[src/rtl/rr_burst_arbiter_pkg.sv]
// -----------------------------------------------------------------------------
// rr_burst_arbiter_pkg
//   Shared definitions for the round-robin burst arbiter: FSM state encoding
//   and the constant clog2 helper used to size channel-index and burst-count
//   fields.
// -----------------------------------------------------------------------------
package rr_burst_arbiter_pkg;

  // IDLE: searching for the next channel. BURST: a channel owns the output.
  typedef enum logic [0:0] {
    ST_IDLE  = 1'b0,
    ST_BURST = 1'b1
  } arb_state_e;

  // Ceiling log2, usable in parameter/port declarations. clog2(1) = 0.
  function automatic int clog2(input int value);
    int result;
    int v;
    result = 0;
    v      = value - 1;
    while (v > 0) begin
      result++;
      v = v >> 1;
    end
    return result;
  endfunction

endpackage

[src/rtl/rr_burst_arbiter_if.sv]
// -----------------------------------------------------------------------------
// rr_burst_arbiter_if
//   Source-side and sink-side handshake bundle of the arbiter.
//     req        : per-channel FIFO not-empty (first-word-fall-through)
//     hold       : per-channel "packet not complete, keep the grant"
//     data_in    : channel c on bits [c*DATA_WIDTH +: DATA_WIDTH]
//     read_grant : one-hot-or-zero pop strobe back to the sources
//     out_valid  : out_data/out_ch hold a word
//     out_data   : merged word
//     out_ch     : source index of out_data
//     out_ready  : downstream accepts out_data this cycle
//   Modports: master = arbiter side, slave = sources + sink side.
// -----------------------------------------------------------------------------
interface rr_burst_arbiter_if #(
  parameter int N_CH       = 10,
  parameter int DATA_WIDTH = 32
);
  import rr_burst_arbiter_pkg::*;

  localparam int CW = clog2(N_CH);

  logic [N_CH-1:0]            req;
  logic [N_CH-1:0]            hold;
  logic [N_CH*DATA_WIDTH-1:0] data_in;
  logic [N_CH-1:0]            read_grant;
  logic                       out_valid;
  logic [DATA_WIDTH-1:0]      out_data;
  logic [CW-1:0]              out_ch;
  logic                       out_ready;

  modport master (
    input  req, hold, data_in, out_ready,
    output read_grant, out_valid, out_data, out_ch
  );

  modport slave (
    output req, hold, data_in, out_ready,
    input  read_grant, out_valid, out_data, out_ch
  );

endinterface

[src/rtl/rr_pick.sv]
// -----------------------------------------------------------------------------
// rr_pick
//   Rotating priority search: returns the first set bit of `eligible`
//   looking upward from (last + 1) mod N_CH, wrapping around. `last` itself
//   is examined last, so a lone requester keeps winning.
//   Ports:
//     eligible : candidate mask
//     last     : channel most recently granted
//     found    : at least one bit of eligible is set
//     index    : winning channel (0 when found = 0)
// -----------------------------------------------------------------------------
module rr_pick
  import rr_burst_arbiter_pkg::*;
#(
  parameter int  N_CH = 10,
  localparam int CW   = clog2(N_CH)
) (
  input  logic [N_CH-1:0] eligible,
  input  logic [CW-1:0]   last,
  output logic            found,
  output logic [CW-1:0]   index
);

  // (base + off) mod N_CH for off in 1..N_CH; one subtraction is enough.
  function automatic int wrap_add(input logic [CW-1:0] base, input int off);
    int s;
    s = int'(base) + off;
    return (s >= N_CH) ? s - N_CH : s;
  endfunction

  logic [CW-1:0] cand;

  always_comb begin
    // NOTE: every output gets a default before the loop, otherwise a path
    // that assigns nothing would infer a latch.
    found = 1'b0;
    index = '0;
    cand  = '0;
    // Walk from the farthest offset to the nearest so the nearest eligible
    // channel is the last assignment and therefore wins.
    for (int off = N_CH; off >= 1; off--) begin
      cand = CW'(wrap_add(last, off));
      if (eligible[cand]) begin
        found = 1'b1;
        index = cand;
      end
    end
  end

endmodule

[src/rtl/rr_burst_arbiter.sv]
// -----------------------------------------------------------------------------
// rr_burst_arbiter
//   Merges N_CH first-word-fall-through sources onto one output stream.
//   Channels are served round-robin; a winner keeps the grant for up to
//   burst_len words (0 behaves as 1), longer while it asserts hold, and the
//   granted word is registered onto out_data with one cycle of latency at
//   full throughput.
//   Ports:
//     clk, rst_n : clock, asynchronous active-low reset (clean deassertion
//                  is provided by the reset synchroniser at instantiation)
//     ch_en      : per-channel enable mask
//     burst_len  : words per grant, sampled when a grant starts
//     busy       : FSM is in BURST
//     bus        : source/sink handshake (rr_burst_arbiter_if.master)
// -----------------------------------------------------------------------------
module rr_burst_arbiter
  import rr_burst_arbiter_pkg::*;
#(
  parameter int  N_CH       = 10,
  parameter int  DATA_WIDTH = 32,
  parameter int  BURST_MAX  = 16,
  localparam int BW         = clog2(BURST_MAX + 1),
  localparam int CW         = clog2(N_CH)
) (
  input  logic                clk,
  input  logic                rst_n,
  input  logic [N_CH-1:0]     ch_en,
  input  logic [BW-1:0]       burst_len,
  output logic                busy,
  rr_burst_arbiter_if.master  bus
);

  localparam logic [CW-1:0] LAST_RST = CW'(N_CH - 1);

  arb_state_e            state_q, state_d;
  logic [CW-1:0]         cur_q;
  logic [CW-1:0]         last_q;
  logic [BW-1:0]         cnt_q;
  logic [BW-1:0]         len_q;
  logic [BW-1:0]         cnt_next;
  logic [BW-1:0]         eff_len;

  logic [N_CH-1:0]       eligible;
  logic                  space;
  logic                  pick_found;
  logic [CW-1:0]         pick_idx;

  logic                  start;
  logic                  grant_any;
  logic [CW-1:0]         grant_idx;

  logic                  out_valid_q;
  logic [DATA_WIDTH-1:0] out_data_q;
  logic [CW-1:0]         out_ch_q;

  // The output register can take a word if it is empty or being drained.
  assign space    = !out_valid_q || bus.out_ready;
  assign eligible = bus.req & ch_en;
  assign eff_len  = (burst_len == '0) ? BW'(1) : burst_len;

  rr_pick #(.N_CH(N_CH)) u_pick (
    .eligible (eligible),
    .last     (last_q),
    .found    (pick_found),
    .index    (pick_idx)
  );

  // ---------------------------------------------------------------- state reg
  always_ff @(posedge clk or negedge rst_n) begin
    // NOTE: sequential state uses non-blocking assignments so every flop
    // samples pre-edge values regardless of process ordering.
    if (!rst_n) state_q <= ST_IDLE;
    else        state_q <= state_d;
  end

  // --------------------------------------------------------------- output comb
  // Grant decision, pop strobe and busy flag.
  always_comb begin
    start     = 1'b0;
    grant_any = 1'b0;
    grant_idx = cur_q;
    unique case (state_q)
      ST_IDLE: begin
        if (pick_found && space) begin
          start     = 1'b1;
          grant_any = 1'b1;
          grant_idx = pick_idx;
        end
      end
      ST_BURST: begin
        // A disabled owner gets nothing this cycle; the FSM releases below.
        if (ch_en[cur_q] && bus.req[cur_q] && space) grant_any = 1'b1;
      end
      default: ;
    endcase
    // Reset gates the pop strobe combinationally, ahead of the flops.
    if (!rst_n) begin
      start     = 1'b0;
      grant_any = 1'b0;
    end
    bus.read_grant = grant_any ? (N_CH'(1) << grant_idx) : '0;
    busy           = (state_q == ST_BURST);
  end

  // Word count including this cycle's grant, saturating at BURST_MAX.
  always_comb begin
    cnt_next = cnt_q;
    if (start)                                       cnt_next = BW'(1);
    else if (grant_any && (cnt_q < BW'(BURST_MAX)))  cnt_next = cnt_q + BW'(1);
  end

  // ----------------------------------------------------------- next-state comb
  always_comb begin
    state_d = state_q;
    unique case (state_q)
      ST_IDLE: begin
        // A one-word grant without hold is already complete: stay in IDLE
        // so the next channel can be picked on the very next cycle.
        if (start && (bus.hold[pick_idx] || (eff_len > BW'(1))))
          state_d = ST_BURST;
      end
      ST_BURST: begin
        if (!ch_en[cur_q])
          state_d = ST_IDLE;
        else if (!bus.hold[cur_q] && ((cnt_next >= len_q) || !bus.req[cur_q]))
          state_d = ST_IDLE;
      end
      default: state_d = ST_IDLE;
    endcase
  end

  // --------------------------------------------------------- burst bookkeeping
  always_ff @(posedge clk or negedge rst_n) begin
    if (!rst_n) begin
      cur_q  <= '0;
      last_q <= LAST_RST;   // channel 0 is searched first out of reset
      cnt_q  <= '0;
      len_q  <= '0;
    end else begin
      cnt_q <= cnt_next;
      if (start) begin
        cur_q  <= pick_idx;
        last_q <= pick_idx;
        len_q  <= eff_len;  // burst length is frozen for this grant
      end
    end
  end

  // ------------------------------------------------------------ output register
  always_ff @(posedge clk or negedge rst_n) begin
    if (!rst_n) begin
      // NOTE: the data register is reset too, so out_data reads a defined 0
      // after reset rather than whatever the flops powered up with.
      out_valid_q <= 1'b0;
      out_data_q  <= '0;
      out_ch_q    <= '0;
    end else if (grant_any) begin
      out_valid_q <= 1'b1;
      out_data_q  <= bus.data_in[int'(grant_idx) * DATA_WIDTH +: DATA_WIDTH];
      out_ch_q    <= grant_idx;
    end else if (bus.out_ready) begin
      out_valid_q <= 1'b0;
    end
  end

  assign bus.out_valid = out_valid_q;
  assign bus.out_data  = out_data_q;
  assign bus.out_ch    = out_ch_q;

endmodule

[src/flat_wrapper.sv]
// flat-port wrapper written by rule: the top's interface ports become plain ports
module rr_burst_arbiter_flat import rr_burst_arbiter_pkg::*;
#(
  parameter int  N_CH       = 10,
  parameter int  DATA_WIDTH = 32,
  parameter int  BURST_MAX  = 16,
  localparam int BW         = clog2(BURST_MAX + 1),
  localparam int CW         = clog2(N_CH)
)
  (clk, rst_n, ch_en, burst_len, busy, bus_req, bus_hold, bus_data_in, bus_out_ready, bus_read_grant, bus_out_valid, bus_out_data, bus_out_ch);
  rr_burst_arbiter_if #(.N_CH(N_CH), .DATA_WIDTH(DATA_WIDTH)) bus_i ();
  input  logic clk;
  input  logic rst_n;
  input  logic [N_CH-1:0] ch_en;
  input  logic [BW-1:0] burst_len;
  output logic busy;
  input wire logic [$bits(bus_i.req)-1:0] bus_req;
  input wire logic [$bits(bus_i.hold)-1:0] bus_hold;
  input wire logic [$bits(bus_i.data_in)-1:0] bus_data_in;
  input wire logic [$bits(bus_i.out_ready)-1:0] bus_out_ready;
  output wire logic [$bits(bus_i.read_grant)-1:0] bus_read_grant;
  output wire logic [$bits(bus_i.out_valid)-1:0] bus_out_valid;
  output wire logic [$bits(bus_i.out_data)-1:0] bus_out_data;
  output wire logic [$bits(bus_i.out_ch)-1:0] bus_out_ch;
  assign bus_i.req = bus_req;
  assign bus_i.hold = bus_hold;
  assign bus_i.data_in = bus_data_in;
  assign bus_i.out_ready = bus_out_ready;
  assign bus_read_grant = bus_i.read_grant;
  assign bus_out_valid = bus_i.out_valid;
  assign bus_out_data = bus_i.out_data;
  assign bus_out_ch = bus_i.out_ch;
  rr_burst_arbiter #(.N_CH(N_CH), .DATA_WIDTH(DATA_WIDTH), .BURST_MAX(BURST_MAX)) u_core (.clk(clk), .rst_n(rst_n), .ch_en(ch_en), .burst_len(burst_len), .busy(busy), .bus(bus_i));
endmodule
[config.mk]
export PLATFORM = ihp-sg13g2
export DESIGN_NAME = rr_burst_arbiter_flat
export DESIGN_NICKNAME = d
export VERILOG_FILES = /design/src/rtl/rr_burst_arbiter_pkg.sv /design/src/rtl/rr_burst_arbiter_if.sv /design/src/rtl/rr_pick.sv /design/src/rtl/rr_burst_arbiter.sv /design/src/flat_wrapper.sv
export SDC_FILE = /design/constraint.sdc
export NUM_CORES = 1
export LEC_CHECK = 0
export BUFFER_PORTS_ARGS = -buffer_cell sg13g2_buf_2
export CAP_MARGIN = 15
export CORE_MARGIN = 22
export CORE_UTILIZATION = 45
export DETAILED_ROUTE_END_ITERATION = 8
export PLACE_DENSITY = 0.75
export SETUP_SLACK_MARGIN = 0.3
export SLEW_MARGIN = 40
export SYNTH_ARGS = -nofsm -noshare
export SYNTH_HDL_FRONTEND = slang
export SYNTH_SLANG_ARGS = --single-unit
[constraint.sdc]
create_clock -name clk -period 3.4 [get_ports clk]
set_input_delay 0.34 -clock clk [delete_from_list [all_inputs] [get_ports clk]]
set_output_delay 0.34 -clock clk [all_outputs]
set_load 0.01 [all_outputs]
==> results.yml <==
timing:
  slew_headroom: 0.8481
  final.setup_skew_ns: 0.003209
  worstMarginPinSlew_ns: 0.3808
  post-route-period-util: 0.8705
  finalSetupViolations: 0
  drv_slew: 0
  setup_tns_ns: 0
  drv_fanout: 0
  fin_crit_ns: 2.960
  fmax_mhz: 337.9
  finalHoldViolCount: 0
  rsz0062_at_grt: "false"
route:
  first_pass_iters: 5
  remaining_drc_errors: 0
  drt_iter0_drc: 664
  drt_wl_total_um: 50080
  wl_metal2_um: 23590
  ant_nets: 0
  via_per_inst: 6.567
  wire_per_inst_um: 35.19
  route.metal3.wl_um: 23360
  dr_wl_metal4_um: 3114
  top_layer: "Metal5"
  vias: 9345
grt:
  grt_remaining_overflow: 0
  grt_pass1_vias: 9378
  grt_max_degree: 9
  antenna_found_initial: 0
  grt_use_total: 0.1296
  grt_pass1_wl_um: 70690
worst_setup_path:
  crit_type: "reg2reg"
  worstPathRequired_ns: 3.45
  worstPathArrival_ns: 3.01
  crit_path_max_fanout: 8
  rrSetupSlack_ns: 0.44
  crit_path_end_kind: "flop"
  start_kind: "flop"
cts:
  cts_sinks: 54
  htree_levels: 3
  worst_skew_pair.late_latency_ns: 0.17
  clockBufferDepth: 2
  clkTransAtPathRegs_ns: 0.03
  numCtsBuffers: 9
  cts_tree: "built"
  cts_root_buf: "buf_8"
die:
  initial_core_util: 0.4616
  die_w_um: 222.2
  coreArea_um2: 30960
  io_pins: 406
  die_y_um: 222.2
  fp-row-count: 46
  dieArea_um2: 49380
  tapCellCount: 0
placed_design:
  dpl.hpwl_um: 43540
  io_buffers: 405
  gp_congestion: 0.6952
synth:
  synth_area_leaders: "mux2_1 31%, dfrbpq_1 19%, a22oi_1 6.6%"
  syn_inst: 955
  synth_top_area_frac: 0.3111
  syn-cell-area_um2: 14290
  syn_area_per_cell_um2: 14.97
  yosysTopAreaCell: "mux2_1"
  syn_nets: 1313
  synth_seq_cells: 54
  yosysSeqAreaShare: 0.1851
  ys_warn_count: 1
  synth_cell_types: 37
run:
  drv_cap: 0
min_path:
  hp-class: "reg2reg"
run_status:
  run_status: "finished clean"
final_layout:
  drive_gt1_frac: 0.3415
  syn_to_final_growth_pct: 26.38
  fillers: 1751
  fin_nets: 1781
  diodes: 0
-- final cells by class --
cell class,count,area (um2),area share
clock buffer,9,212.3,0.01175
clock inverter,2,10.89,0.0006027
inverter,20,123.4,0.006830
multi-input combinational,782,10110,0.5599
sequential,54,2653,0.1468
timing repair buffer,556,4952,0.2741
-- per-stage QoR --
step / hold slack, ns / setup WS, ns / std cells / utilization / cell area (um2)
2_1_floorplan: 0.2790 / 0.8207 / 955 / - / 14290
3_3_place_gp: 0.2724 / 0.2420 / 1389 / 0.5680 / 17590
3_5_place_dp: 0.2753 / 0.2293 / 1389 / 0.5680 / 17590
4_1_cts: 0.2839 / 0.3186 / 1406 / 0.5775 / 17880
5_1_grt: 0.3111 / 0.2845 / 1423 / 0.5834 / 18060
6_report: 0.2826 / 0.4402 / 1423 / 0.5834 / 18060
-- kinds of logic (layout without fill, tap and decap cells) --
kind of cell    count (synthesis)  in the layout  synth area share
buf+inv                       119            587            0.1106
compound gates                224            224            0.1666
mux                           258            258            0.3457
flops                          54             54            0.1851
simple gates                  294            294            0.1859
xor+xnor                        6              6          0.006094
-- cells in the mapped netlist (all sizes together) --
cell type    n
a21o        22
a21oi       48
a221oi      17
a22oi       87
and2        27
and3        15
and4         3
buf         99
dfrbpq      54
inv         20
mux2       245
mux4        13
nand2       86
nand2b      12
nand3       34
nand3b      10
nand4       15
nor2        40
nor2b       10
nor3        22
nor4         9
o21ai       50
or2          6
or3          2
or4          3
xnor2        3
xor2         3
-- worst paths after layout --
path / startpoint / endpoint / depth (start not counted)
setup / recovery: u_core.last_q[2] / u_core.bus.out_data[18] / 19
hold / removal: u_core.bus.out_ch[0] / u_core.bus.out_ch[0] / 2
setup reg to reg: u_core.last_q[2] / u_core.bus.out_data[18] / 19
hold reg to reg: u_core.bus.out_ch[0] / u_core.bus.out_ch[0] / 2
max in group asynchronous: rst_n / u_core.bus.out_data[30] / 5
min in group asynchronous: rst_n / u_core.len_q[4] / 1
-- state kept, by name, summed over array words and instances (netlist names) --
name	cells
u_core.cur_q	2
u_core.busy	1
u_core.cnt_q	5
u_core.bus.out_data	32
u_core.bus.out_valid	1
u_core.bus.out_ch	4
u_core.last_q	4
u_core.len_q	5
-- layer usage --
| metal | vias to the layer above | global-route usage |
|---|---|---|
| Metal2 | 4379 | 0.3039 |
| Metal5 | - | 0 |
| Metal1 | 4535 | - |
| Metal4 | 6 | 0.007354 |
| Metal3 | 425 | 0.2172 |
-- critical path, stage by stage (launching register included) --
cell and delay, ns:
dfrbpq_2 0.24, buf_2 0.16, buf_2 0.16, nand3b_1 0.11
a21oi_1 0.08, a221oi_1 0.20, buf_1 0.12, nand4_1 0.12
buf_2 0.12, a221oi_1 0.13, o21ai_1 0.09, a221oi_1 0.20
mux2_2 0.18, buf_2 0.13, buf_8 0.11, buf_1 0.18
mux2_1 0.21, mux2_1 0.13, a22oi_1 0.09, nand2_1 0.06
-- cell usage in the layout, fill, tap and decap left out, drive strengths merged --
| master | synthesis | routed |
|---|---|---|
| nor3 | 22 | 22 |
| o21ai | 50 | 50 |
| dfrbpq | 54 | 54 |
| nor4 | 9 | 9 |
| or3 | 2 | 2 |
| inv | 20 | 22 |
| a221oi | 17 | 17 |
| nand2b | 12 | 12 |
| and2 | 27 | 27 |
| xnor2 | 3 | 3 |
| nand3b | 10 | 10 |
| or4 | 3 | 3 |
| and4 | 3 | 3 |
| nor2b | 10 | 10 |
| a21oi | 48 | 48 |
| a22oi | 87 | 87 |
| a21o | 22 | 22 |
| mux2 | 245 | 245 |
| buf | 99 | 565 |
| or2 | 6 | 6 |
| and3 | 15 | 15 |
| nand3 | 34 | 34 |
| mux4 | 13 | 13 |
| nand2 | 86 | 86 |
| nand4 | 15 | 15 |
| xor2 | 3 | 3 |
| nor2 | 40 | 40 |
-- what timing repair did --
action                                  in CTS  in global routing
endpoints found under the setup margin      40                 42
resized for setup                            4                 21
hold buffers                                 0                  0
setup buffers                                6                 17
pin swaps                                    4                 13
gates cloned                                 0                  0
Power is left out: the tool's default activity adds up to more than one toggle a clock period on the data nets, which glitch-free logic cannot reach.
